### config.mk
export PLATFORM = ihp-sg13g2
export DESIGN_NAME = pipe_pc_ctrl
export DESIGN_NICKNAME = d
export VERILOG_FILES = /design/src/rtl/y86_pkg.sv /design/src/rtl/pipe_hazard_detect.sv /design/src/rtl/pipe_pc_ctrl.sv
export SDC_FILE = /design/constraint.sdc
export NUM_CORES = 1
export LEC_CHECK = 0
export ABC_AREA = 1
export BUFFER_PORTS_ARGS = -buffer_cell sg13g2_buf_2
export CORE_MARGIN = 22
export CORE_UTILIZATION = 51
export DETAILED_ROUTE_END_ITERATION = 12
export MAX_ROUTING_LAYER = Metal4
export PLACE_DENSITY = 0.84
export SYNTH_ARGS = -nofsm -noshare
export SYNTH_HDL_FRONTEND = slang
export SYNTH_SLANG_ARGS = --single-unit
### constraint.sdc
create_clock -name clk -period 1.6 [get_ports clk]
set_clock_uncertainty 0.05 [all_clocks]
set_input_delay 0.32 -clock clk [delete_from_list [all_inputs] [get_ports clk]]
set_output_delay 0.32 -clock clk [all_outputs]
set_load 0.01 [all_outputs]
### src/rtl/y86_pkg.sv
// y86_pkg: shared Y86-64 icodes, register IDs, status codes and control FSM states
package y86_pkg;
    localparam logic [3:0] HALT   = 4'h0;
    localparam logic [3:0] NOP    = 4'h1;
    localparam logic [3:0] RRMOVQ = 4'h2;
    localparam logic [3:0] IRMOVQ = 4'h3;
    localparam logic [3:0] RMMOVQ = 4'h4;
    localparam logic [3:0] MRMOVQ = 4'h5;
    localparam logic [3:0] OPQ    = 4'h6;
    localparam logic [3:0] JXX    = 4'h7;
    localparam logic [3:0] CALL   = 4'h8;
    localparam logic [3:0] RET    = 4'h9;
    localparam logic [3:0] PUSHQ  = 4'hA;
    localparam logic [3:0] POPQ   = 4'hB;
    localparam logic [3:0] RNONE  = 4'hF;
    localparam logic [2:0] AOK = 3'd1;
    localparam logic [2:0] HLT = 3'd2;
    localparam logic [2:0] ADR = 3'd3;
    localparam logic [2:0] INS = 3'd4;
    typedef enum logic [1:0] {RUN, DRAIN, HALTED} state_t;
endpackage

### src/rtl/pipe_hazard_detect.sv
// pipe_hazard_detect: raw load-use, pending-ret and branch-mispredict detection
module pipe_hazard_detect
    import y86_pkg::*;
(
    input  logic [3:0] D_icode,
    input  logic [3:0] E_icode,
    input  logic [3:0] M_icode,
    input  logic [3:0] E_dstM,
    input  logic [3:0] d_srcA,
    input  logic [3:0] d_srcB,
    input  logic       M_Cnd,
    output logic       load_use,
    output logic       ret_pend,
    output logic       mispredict
);
    assign mispredict = M_icode == JXX && !M_Cnd;
    assign ret_pend   = D_icode == RET || E_icode == RET || M_icode == RET;
    assign load_use   = (E_icode == MRMOVQ || E_icode == POPQ) && E_dstM != RNONE &&
                        (E_dstM == d_srcA || E_dstM == d_srcB);
endmodule

### src/rtl/pipe_pc_ctrl.sv
// pipe_pc_ctrl: PC select, pipeline stall/bubble control and halt drain FSM (perf counters under PIPE_PC_CTRL_PERF_EN)
module pipe_pc_ctrl
    import y86_pkg::*;
#(
    parameter logic [63:0] RESET_PC     = 64'd0,
    parameter int          DRAIN_CYCLES = 4
) (
    input  logic        clk,
    input  logic        reset,
    input  logic [3:0]  f_icode,
    input  logic [63:0] f_valC,
    input  logic [63:0] f_valP,
    input  logic        f_instr_valid,
    input  logic        f_imem_error,
    input  logic        f_hlt,
    input  logic [3:0]  D_icode,
    input  logic [3:0]  E_icode,
    input  logic [3:0]  M_icode,
    input  logic [3:0]  W_icode,
    input  logic [3:0]  E_dstM,
    input  logic [3:0]  d_srcA,
    input  logic [3:0]  d_srcB,
    input  logic        M_Cnd,
    input  logic [63:0] M_valA,
    input  logic [63:0] W_valM,
    output logic [63:0] pc,
    output logic        F_stall,
    output logic        D_stall,
    output logic        D_bubble,
    output logic        E_bubble,
    output logic [2:0]  stat
`ifdef PIPE_PC_CTRL_PERF_EN
    ,
    output logic [31:0] cyc_cnt,
    output logic [31:0] stall_cnt
`endif
);
    localparam int CW = $clog2(DRAIN_CYCLES + 1);

    state_t        state;
    logic [63:0]   pred_pc;
    logic [CW-1:0] drain_cnt;
    logic [2:0]    cause;
    logic          load_use_raw, ret_pend_raw, mispredict_raw;
    logic          active, lu, rp, mp, wr, halt_req;
    logic [2:0]    halt_cause;

    pipe_hazard_detect u_hazard (
        .D_icode    (D_icode),
        .E_icode    (E_icode),
        .M_icode    (M_icode),
        .E_dstM     (E_dstM),
        .d_srcA     (d_srcA),
        .d_srcB     (d_srcB),
        .M_Cnd      (M_Cnd),
        .load_use   (load_use_raw),
        .ret_pend   (ret_pend_raw),
        .mispredict (mispredict_raw)
    );

    // Hazards are ignored while reset is held and once halted, so controls and pc stay still
    assign active     = !reset && state != HALTED;
    assign lu         = active && load_use_raw;
    assign rp         = active && ret_pend_raw;
    assign mp         = active && mispredict_raw;
    assign wr         = active && W_icode == RET;
    assign pc         = mp ? M_valA : wr ? W_valM : pred_pc;
    assign F_stall    = !reset && (lu || rp || state != RUN);
    assign D_stall    = lu;
    assign D_bubble   = mp || (rp && !lu);
    assign E_bubble   = mp || lu;
    assign halt_req   = f_hlt || f_imem_error || !f_instr_valid;
    assign halt_cause = f_imem_error ? ADR : !f_instr_valid ? INS : HLT;

    // Predicted PC, drain sequencing and status; a redirect during drain cancels the halt
    always_ff @(posedge clk) begin
        if (reset) begin
            state     <= RUN;
            pred_pc   <= RESET_PC;
            drain_cnt <= '0;
            cause     <= AOK;
            stat      <= AOK;
        end else begin
            case (state)
                RUN: begin
                    if (!F_stall)
                        pred_pc <= (f_icode == JXX || f_icode == CALL) ? f_valC : f_valP;
                    if (halt_req && !mp) begin
                        state     <= DRAIN;
                        cause     <= halt_cause;
                        drain_cnt <= CW'(DRAIN_CYCLES);
                    end
                end
                DRAIN: begin
                    if (mp || wr) begin
                        state     <= RUN;
                        cause     <= AOK;
                        drain_cnt <= '0;
                        pred_pc   <= mp ? M_valA : W_valM;
                    end else if (drain_cnt == CW'(1)) begin
                        state     <= HALTED;
                        stat      <= cause;
                        drain_cnt <= '0;
                    end else begin
                        drain_cnt <= drain_cnt - CW'(1);
                    end
                end
                default: ;
            endcase
        end
    end

`ifdef PIPE_PC_CTRL_PERF_EN
    // Saturating activity counters
    always_ff @(posedge clk) begin
        if (reset) begin
            cyc_cnt   <= '0;
            stall_cnt <= '0;
        end else begin
            if (state != HALTED && !(&cyc_cnt))
                cyc_cnt <= cyc_cnt + 32'd1;
            if (state == RUN && F_stall && !(&stall_cnt))
                stall_cnt <= stall_cnt + 32'd1;
        end
    end
`endif
endmodule

# After elaboration in Yosys (flattened, before gate mapping)
# Index checks and enable logic that the tools add are counted.
# classes
addsub	1
n_eq_ne	19
muxes	20
n_bitwise	1
n_reduce_logical	36
# ops
op	n
two-way mux 64 bit	6
one-hot mux 64 bit (2 select lines)	1
== test 4 bit, second input constant	6
two-way mux 3 bit	7
== test 4 x 3 -> 1 bit, second input constant	3
logical OR 1 bit	12
one-hot mux 3 bit (2 select lines)	2
AND reduction 3 bit	4
logical AND 1 bit	11
== test 4 bit	2
inequality test 2 bit, second input constant	4
two-way mux 2 bit	3
zero test 1 bit	5
inequality test 4 bit, second input constant	1
one-hot mux 2 bit (2 select lines)	1
nonzero test 2 bit	2
== test 3 x 1 -> 1 bit, second input constant	1
inequality test 3 bit, second input constant	1
subtractor 3 x 1 -> 3 bit, second input constant	1
== test 2 x 1 -> 1 bit, second input constant	1
zero test 2 bit	1
AND reduction 2 bit	1
inverter 1 bit	1
# totals
ff_bits	75
in_bits	294
out_inout_bits	71
elab_cells	82

# Longest topological paths before layout
# Gate-level depths: netlist of run 1.
# depth
ltp_word	10
ltp_mapped	14
depth_no_buf	12

# Hierarchy
# From an unflattened synthesis of run 1, not the netlist that was laid out.
# hier_totals
hier_cells	1229
area_unflattened_um2	13488.7
# modules_own_cells
module	n_inst	cells_per_inst	area_each_um2	seq_area_each_um2
pipe_pc_ctrl	1	1195	13158.4	3674.2
pipe_hazard_detect	1	34	330.2	0.0

# Least setup slack after synthesis of run 1
# Ideal clock, no wire load.
# synth_timing
path_kind	input to output
startpoint	input M_icode[3]
endpoint	output pc[53]
t_arrival_ns	1.187
required_time_ns	1.230
path_slack_ns	0.043
path_stages	12
n_path_buf	4
cell_sequence	inv_1 > nand2_1 > nor3_1 > nand2_2 > inv_2 > buf_8 > buf_4 > buf_8 > buf_2 > a21oi_1 > o21ai_1 > nand2_1
# synth_via
elab_chain_cells	4
# synth_lines
item	line_no	rtl
start: declaration	pipe_pc_ctrl.sv:18	input logic [3:0] M_icode,
== test 4 x 3 -> 1 bit	pipe_hazard_detect.sv:16	assign mispredict = M_icode == JXX && !M_Cnd;
logical AND 1 bit	pipe_hazard_detect.sv:16	
logical AND 1 bit	pipe_pc_ctrl.sv:65	assign mp = active && mispredict_raw;
two-way mux 64 bit	pipe_pc_ctrl.sv:67	assign pc = mp ? M_valA : wr ? W_valM : pred_pc;
end: declaration	pipe_pc_ctrl.sv:26	output logic [63:0] pc,
# No other way between the ends.

# Worst setup path after layout of run 1
# layout_timing
startpoint	register state[1]
endpoint	output pc[5]
# layout_via
elab_chain_cells	5
word_cells_on_any_way	6
classes_between	1 x eq/ne; 2 x mux; 3 x reduce/logical
# layout_lines
item	line_no	rtl
start: declaration	pipe_pc_ctrl.sv:40	state_t state;
start signal: assignment	pipe_pc_ctrl.sv:78	state <= RUN;
start signal: assignment	pipe_pc_ctrl.sv:89	state <= DRAIN;
start signal: assignment	pipe_pc_ctrl.sv:96	state <= RUN;
inequality test 2 bit (*)	pipe_pc_ctrl.sv:62	assign active = !reset && state != HALTED;
logical AND 1 bit (*)	pipe_pc_ctrl.sv:62	
logical AND 1 bit	pipe_pc_ctrl.sv:66	assign wr = active && W_icode == RET;
two-way mux 64 bit	pipe_pc_ctrl.sv:67	
two-way mux 64 bit (*)	pipe_pc_ctrl.sv:67	
# Mark *: on every way between the ends. The rest lies on a longest branch, timed or not.

==> results of run 1 <==
[repair_timing]
action,CTS,global route
gates resized for setup,139,163
setup endpoints to repair,125,138
setup buffers,15,18
pin swaps,30,69
[power by group through the flow]
stage	registers (W)	logic, W	clock network [W]
2_1_floorplan	0.00343	0.00233	0
3_3_place_gp	0.00349	0.00350	0
3_5_place_dp	0.00350	0.00359	0
4_1_cts	0.00349	0.00387	0.00217
5_1_grt	0.00354	0.00514	0.00226
6_report	0.00350	0.00479	0.00217
[worst max-delay path, cell delays in order, from the launching register on]
cell and delay (ns):
dfrbpq_2 0.21, a21oi_2 0.11, buf_1 0.09, buf_2 0.08
nand2_2 0.09, inv_4 0.07, buf_16 0.09, buf_2 0.12
nand2_1 0.10, o21ai_1 0.07, buf_2 0.12
[final timing paths]
| check | slack [ns] | end | from |
|---|---|---|---|
| worst max-delay path | -0.24 | pc[5] | state[1] |
| worst min register to register | 0.24 | stat[1] | cause[1] |
| worst max register to register | -0.13 | pred_pc[40] | state[1] |
| worst min-delay path | 0.19 | cause[2] | f_instr_valid |
[synthesized netlist by cell type, types with 2 or more instances]
library cell / number
nand3_1: 69
nor2_1: 201
nand2_2: 3
buf_8: 16
mux2_1: 27
nand2_1: 235
nor3_1: 40
buf_2: 21
inv_1: 86
buf_4: 6
buf_1: 46
o21ai_1: 114
nor2_2: 2
nor2b_1: 28
nand4_1: 2
a21oi_1: 165
dfrbpq_1: 75
inv_2: 3
xor2_1: 10
[registers in the layout, summed over array words and instances, names as in the netlist]
register	count
pred_pc	64
cause	3
drain_cnt	3
stat	3
state	2
[area by class of cell]
class / instances / area, sq um / share of cell area, %
multi-input cells: 899 / 8170 / 38.36
repair buffers: 635 / 7590 / 35.64
flip-flops and latches: 75 / 3678 / 17.27
clock buffers: 17 / 749.3 / 3.518
tie cells: 75 / 544.3 / 2.556
inverters: 90 / 538.9 / 2.530
clock inverters: 5 / 27.22 / 0.1278
[metal layers]
metal	global-route usage, %	wire length, um	vias to the layer above
Metal2	34.26	23430	4611
Metal1	-	-	5015
Metal4	0.5344	3558	0
Metal3	20.66	19980	529
Metal5	-	0	-
[logic make-up (layout without fill, tap and decap cells)]
group,Yosys count,count (layout),share of synthesized area (%)
and+or+nand+nor,582,582,35.06
AOI/OAI and AO/OA,280,280,19.78
buffers and inverters,179,747,11.63
DFF,75,75,28.55
muxes,27,27,3.806
xor gates and xnor gates,10,10,1.128
other,1,75,0.05639
[metrics by stage]
step	utilization, %	setup TNS [ns]
floorplan	-	0
global placement	73.91	-10.03
detailed placement	73.97	-19.10
CTS	81.26	-11.63
global route	86.76	-26.84
finish	86.76	-14.64
==> metrics.yaml, run 1 <==
clock_network:
  insertion_delay_ns: 0.30
  clkTransAtPathRegs_ns: 0.03
  cts_tree: "built"
  clock-root-buffer: "buf_8"
  holdBufCountCts: 0
  numCtsBuffers: 17
  cts-htree-levels: 4
  clk_path_buf_depth: 2
  cts.sinks: 75
layout:
  diodes: 0
  stdcell_area_sq_um: 21300
  final_cell_mix: "393 x buf_2, 178 x nor2_1, 177 x nand2_1"
  instances_no_fill: 1796
  syn2layout_area_growth_pct: 65.46
  final_nets: 2087
  mostFrequentLayoutCell: "buf_2"
  nFillCells: 868
  drive_above_1_share_pct: 35.52
global_routing:
  grt_pass1_wl_um: 63800
  grt_pass1_vias: 9370
  grt_max_degree: 17
  antenna_found_initial: 0
  gr-total-overflow: 0
  grt_usage_pct: 18.68
sta:
  finalWorstSetupSlack_ns: -0.2395
  fmax_ghz: 0.5436
  relSlewSlack_pct: 89.23
  rsz0062_at_grt: "true"
  worst_pin_slew_ns: 0.2702
  holdWs_ns: 0.1876
  final.min_clock_period_ns: 1.840
  fanout_violations: 1
  period_share_pct: 115.0
  drv_slew: 0
  hold_viol: 0
  finalSetupViolations: 128
setup_path:
  cp-start-kind: "flip-flop"
  critPathKind: "reg -> out"
  cp-end-kind: "primary output"
  critPathMaxFanout: 8
  rr_worst_depth: 16
  arrival_ns: 1.47
  required_ns: 1.23
logic_synthesis:
  syn-cell-area_sq_um: 12870
  synthCells: 1154
  synth_area_leader_cell: "dfrbpq_1"
  seq_area_frac_synth_pct: 28.55
  yosysWarnings: 1
  synth_top_area_share_pct: 28.55
  synthTopCellsByArea: "dfrbpq_1 29%, nand2_1 13%, a21oi_1 12%"
  synth.avg_cell_area_sq_um: 11.15
  yosys_most_used_dff: "dfrbpq_1"
  ys_ff_latch: 75
  synth.distinct_cells: 24
pwr:
  fin_total_pwr_w: 0.01046
  pwr-share-seq_pct: 33.5
  p_comb_share_pct: 45.8
  p_clk_share_pct: 20.7
  switchingPower_w: 0.003243
  p_int_w: 0.007220
  p_leak_nw: 436.5
  vdd.ir_drop.worst_uv: 6952
  p_sw_share_pct: 30.99
  p_per_area_nw_per_um2: 491.3
floorplan:
  core_sq_um: 24550
  die_area_sq_um: 41150
  die_h_um: 202.9
  start_util_pct: 52.43
  die_w_um: 202.9
  ios: 365
  rows: 41
  tapcell.inserted: 0
placement:
  portBuffers: 364
  dp.cells: 1745
  place_area_sq_um: 18160
  place.gp.congestion: 0.8203
  place_hpwl_um: 34740
  preCtsSetupSlack_ns: -0.2767
routing:
  antenna_left: 0
  firstDrtPassIters: 4
  drt_iter0_drc: 771
  route.vias.total: 10160
  drc: 0
  vias_per_cell: 5.654
  finalWirelength_um: 46970
  wl_per_cell_um: 26.15
min_path:
  hold_path_class: "in -> reg"
  whs_path_depth: 4
status:
  violations: "max-fanout violations, negative setup slack"
  outcome: "complete, but fails checks"
run:
  drv_cap: 0
No activity file was read; power rests on OpenSTA's default activity.
==> inputs of run 2 (changes only) <==
- CELL_PAD_IN_SITES_DETAIL_PLACEMENT: unset -> 1
- CELL_PAD_IN_SITES_GLOBAL_PLACEMENT: unset -> 2
- CORE_UTILIZATION: 51 -> 27
- PLACE_DENSITY: 0.84 -> 0.82
- clock period: 1.6 -> 2.1 ns (I/O delays scaled with it)
==> metrics.yaml, run 2 (synthesized netlist as in run 1, its figures left out) <==
sta:
  period_share_pct: 95.03
  drv_slew: 0
  hold_viol: 0
  relSlewSlack_pct: 87.46
  worst_pin_slew_ns: 0.3144
  fanout_violations: 1
  final.min_clock_period_ns: 1.996
  rsz0062_at_grt: "true"
  finalSetupViolations: 0
  fmax_ghz: 0.5011
floorplan:
  tapcell.inserted: 0
  core_sq_um: 46950
  die_area_sq_um: 68820
  start_util_pct: 27.41
  die_h_um: 262.3
  die_w_um: 262.3
  rows: 57
  ios: 365
routing:
  finalWirelength_um: 45870
  route.vias.total: 8788
  drt_iter0_drc: 284
  firstDrtPassIters: 4
  vias_per_cell: 5.182
  drc: 0
  antenna_left: 0
  wl_per_cell_um: 27.05
layout:
  instances_no_fill: 1696
  diodes: 0
  drive_above_1_share_pct: 26.30
  syn2layout_area_growth_pct: 41.56
  final_nets: 1987
  top_register: "pred_pc"
  final_util_pct: 38.81
  largest_reg_flops: 64
  mostFrequentLayoutCell: "buf_2"
  final_cell_mix: "384 x buf_2, 235 x nand2_1, 198 x nor2_1"
status:
  violations: "max-fanout violations"
  outcome: "complete, but fails checks"
global_routing:
  grt_pass1_vias: 9881
  grt_use_metal4_pct: 0
  use_metal3_pct: 16.01
  grt_usage_pct: 12.10
  gr-usage-metal2_pct: 19.17
  grt.busiest_layer: "Metal2"
  gr-total-overflow: 0
  grt_pass1_wl_um: 68670
  antenna_found_initial: 0
  grt_max_degree: 17
clock_network:
  cts_tree: "built"
  cts.sinks: 75
  numCtsBuffers: 17
  clk_path_buf_depth: 2
  cts-htree-levels: 4
  clkTransAtPathRegs_ns: 0.03
  clock-root-buffer: "buf_8"
  insertion_delay_ns: 0.30
pwr:
  p_int_w: 0.004866
  p_comb_share_pct: 38.2
  vdd.ir_drop.worst_uv: 5571
  p_leak_nw: 1724
  p_per_area_nw_per_um2: 383.0
  pwr-share-seq_pct: 38.2
  p_sw_share_pct: 30.24
  p_clk_share_pct: 23.6
  switchingPower_w: 0.002110
setup_path:
  cp-start-kind: "flip-flop"
  cp-end-kind: "primary output"
  required_ns: 1.63
  critPathMaxFanout: 8
  critPathKind: "reg -> out"
  arrival_ns: 1.53
run:
  drv_cap: 0
placement:
  place_hpwl_um: 40590
  dp.cells: 1671
  place.gp.congestion: 0.8036
  portBuffers: 364
min_path:
  hold_path_class: "reg -> reg"
[run 2: per-layer routing]
metal / part of all wire (%) / vias to the layer above / wire length [um]
Metal1: - / 4813 / -
Metal2: 48 / 3932 / 22110
Metal3: 51 / 43 / 23550
Metal4: 0.46 / 0 / 210
Metal5: 0 / - / 0
[run 2: cell type report]
class                   count  area, sq um
repair buffers            535         5006
flip-flops and latches     75         3678
multi-input cells         899         7704
inverters                  90        511.7
tie cells                  75        544.3
clock buffers              17        749.3
fillers                  3721        28730
clock inverters             5        27.22
[run 2: final timing paths]
kind / slack, ns / to / cells past startpoint / start
max: 0.10 / pc[40] / 11 / state[0]
min: 0.25 / stat[1] / 2 / cause[1]
max reg2reg: 0.43 / pred_pc[42] / 14 / state[0]
min reg2reg: 0.25 / stat[1] / 2 / cause[1]
[run 2: metrics by stage]
step                setup WS [ns]  TNS [ns]  total power, W  cell area [sq um]  hold WS (ns)
floorplan                  0.3426         0        0.004390              13410        0.2175
global placement          0.02159         0        0.005315              17330        0.2422
detailed placement        -0.1142   -0.8320        0.005368              17350        0.2473
CTS                       0.02881         0        0.007056              18160        0.2569
global route            -0.007473  -0.01364        0.007454              18220        0.2783
finish                     0.1043         0        0.006978              18220        0.2489
[run 2: worst max-delay path: stages, from the launching register on]
cell and delay, ns:
dfrbpq_2 0.20, inv_4 0.04, a21oi_2 0.10, nand4_1 0.12, buf_4 0.12, buf_4 0.10, buf_4 0.08, buf_1 0.14
buf_1 0.10, o21ai_1 0.08, nand2_1 0.06, buf_2 0.09
[run 2: repair_timing]
action	CTS	global route
setup endpoints to repair	54	49
hold buffers	0	0
pin swaps	2	5
setup buffers	2	1
gates resized for setup	3	11
[run 2: power by group through the flow]
stage | Sequential, W | Combinational (W) | Clock [W]
6_report | 0.00267 | 0.00266 | 0.00165
5_1_grt | 0.00271 | 0.00300 | 0.00175
4_1_cts | 0.00268 | 0.00269 | 0.00169
3_5_place_dp | 0.00270 | 0.00267 | 0
3_3_place_gp | 0.00269 | 0.00263 | 0
2_1_floorplan | 0.00262 | 0.00177 | 0
==> inputs of run 3 (changes only) <==
- CORE_MARGIN: 22 -> 20
==> metrics.yaml, run 3 (synthesized netlist as in run 1, its figures left out) <==
status:
  outcome: "complete, but fails checks"
  violations: "max-fanout violations"
layout:
  top_register: "pred_pc"
  syn2layout_area_growth_pct: 41.26
  final_cell_mix: "398 x buf_2, 235 x nand2_1, 201 x nor2_1"
  diodes: 0
  largest_reg_flops: 64
  final_nets: 1984
  mostFrequentLayoutCell: "buf_2"
  instances_no_fill: 1693
  drive_above_1_share_pct: 27.17
placement:
  place_hpwl_um: 39810
  place.gp.congestion: 0.8019
  dp.cells: 1669
  portBuffers: 364
floorplan:
  rows: 57
  tapcell.inserted: 0
  core_sq_um: 46950
  ios: 365
  start_util_pct: 27.41
  die_w_um: 258.3
  die_area_sq_um: 66740
  die_h_um: 258.3
global_routing:
  grt_max_degree: 17
  grt_pass1_vias: 9878
  grt_usage_pct: 12.23
  gr-total-overflow: 0
  antenna_found_initial: 0
  grt_pass1_wl_um: 67270
clock_network:
  clock-root-buffer: "buf_8"
  numCtsBuffers: 17
  cts_tree: "built"
  cts-htree-levels: 4
  insertion_delay_ns: 0.30
  clk_path_buf_depth: 2
  cts.sinks: 75
  clkTransAtPathRegs_ns: 0.03
setup_path:
  cp-end-kind: "primary output"
  rrSetupSlack_ns: 0.39
  worstReg2RegStart: "state[0]"
  critPathKind: "reg -> out"
  rr_worst_depth: 14
  required_ns: 1.63
  r2r-end: "pred_pc[33]"
  cp-start-kind: "flip-flop"
  critPathMaxFanout: 8
  arrival_ns: 1.47
routing:
  vias_per_cell: 5.157
  finalWirelength_um: 45320
  firstDrtPassIters: 4
  antenna_left: 0
  drc: 0
  wl_per_cell_um: 26.77
  route.vias.total: 8730
  wl_metal3_um: 22540
  drt-metal2-wl_um: 22490
  wl_metal4_um: 293
  highest_layer: "Metal4"
  drt_iter0_drc: 254
sta:
  drv_slew: 0
  hold_viol: 0
  finalSetupViolations: 0
  rsz0062_at_grt: "true"
  worst_pin_slew_ns: 0.2754
  period_share_pct: 92.60
  final.min_clock_period_ns: 1.945
  fin_tns_setup_ns: 0
  relSlewSlack_pct: 89.02
  fanout_violations: 1
  fmax_ghz: 0.5142
run:
  drv_cap: 0
min_path:
  hp-start: "cause[2]"
  whs_path_depth: 2
  hold_path_class: "reg -> reg"
  hold_path_end: "stat[2]"
pwr:
  vdd.ir_drop.worst_uv: 15330
  p_per_area_nw_per_um2: 384.7
  p_leak_nw: 1719
[run 3: power breakdown]
group	switching (W)	internal (W)	total [W]
combinational	0.00150	0.00119	0.00269
clock	0.000502	0.00115	0.00165
sequential	0.000134	0.00252	0.00266
total	0.00214	0.00486	0.00699
[run 3: timing repair]
item | CTS | global route
pin swaps | 2 | 4
resized for setup | 0 | 26
hold buffers | 0 | 0
setup endpoints to repair | 64 | 51
setup buffers | 2 | 0
[run 3: critical path, cell delays in order, from the launching register on]
cell,delay (ns)
dfrbpq_2,0.19
inv_2,0.05
a21oi_2,0.11
buf_4,0.14
nand2_2,0.07
inv_2,0.06
buf_8,0.11
buf_4,0.12
buf_1,0.10
nand2_1,0.07
o21ai_1,0.05
buf_2,0.12
[run 3: metrics by stage]
step	total power (W)	cell area [sq um]	hold WS, ns	setup slack [ns]	util, %
after floorplan	0.004390	13410	0.2175	0.3426	-
after global placement	0.005329	17280	0.2429	-0.06454	36.81
after detailed placement	0.005386	17280	0.2530	-0.1044	36.81
after CTS	0.007076	18080	0.2629	0.04107	38.51
after global routing	0.007480	18180	0.2794	-0.0003287	38.72
final	0.006995	18180	0.2546	0.1554	38.72
[run 3: area by class of cell]
type / count / area (sq um)
clock buffer: 17 / 749.3
clock inverter: 5 / 27.22
fill: 3736 / 28770
inverter: 90 / 508.0
multi-input combinational: 899 / 7693
sequential: 75 / 3678
tie: 75 / 544.3
timing repair buffer: 532 / 4982
[run 3: worst max-delay path by stage]
stage | startpoint | to | cells past startpoint
3_5_place_dp | reset | pc[61] | 9
4_1_cts | state[0] | pc[61] | 10
6_report | state[0] | pc[33] | 11
3_3_place_gp | reset | pc[13] | 9
2_1_floorplan | M_icode[3] | pc[53] | 12
5_1_grt | state[0] | pc[33] | 11
[run 3: metal layers]
layer / vias to the layer above / GRT usage (%)
Metal1: 4805 / -
Metal2: 3867 / 19.96
Metal3: 58 / 15.78
Metal4: 0 / 0
Metal5: - / -
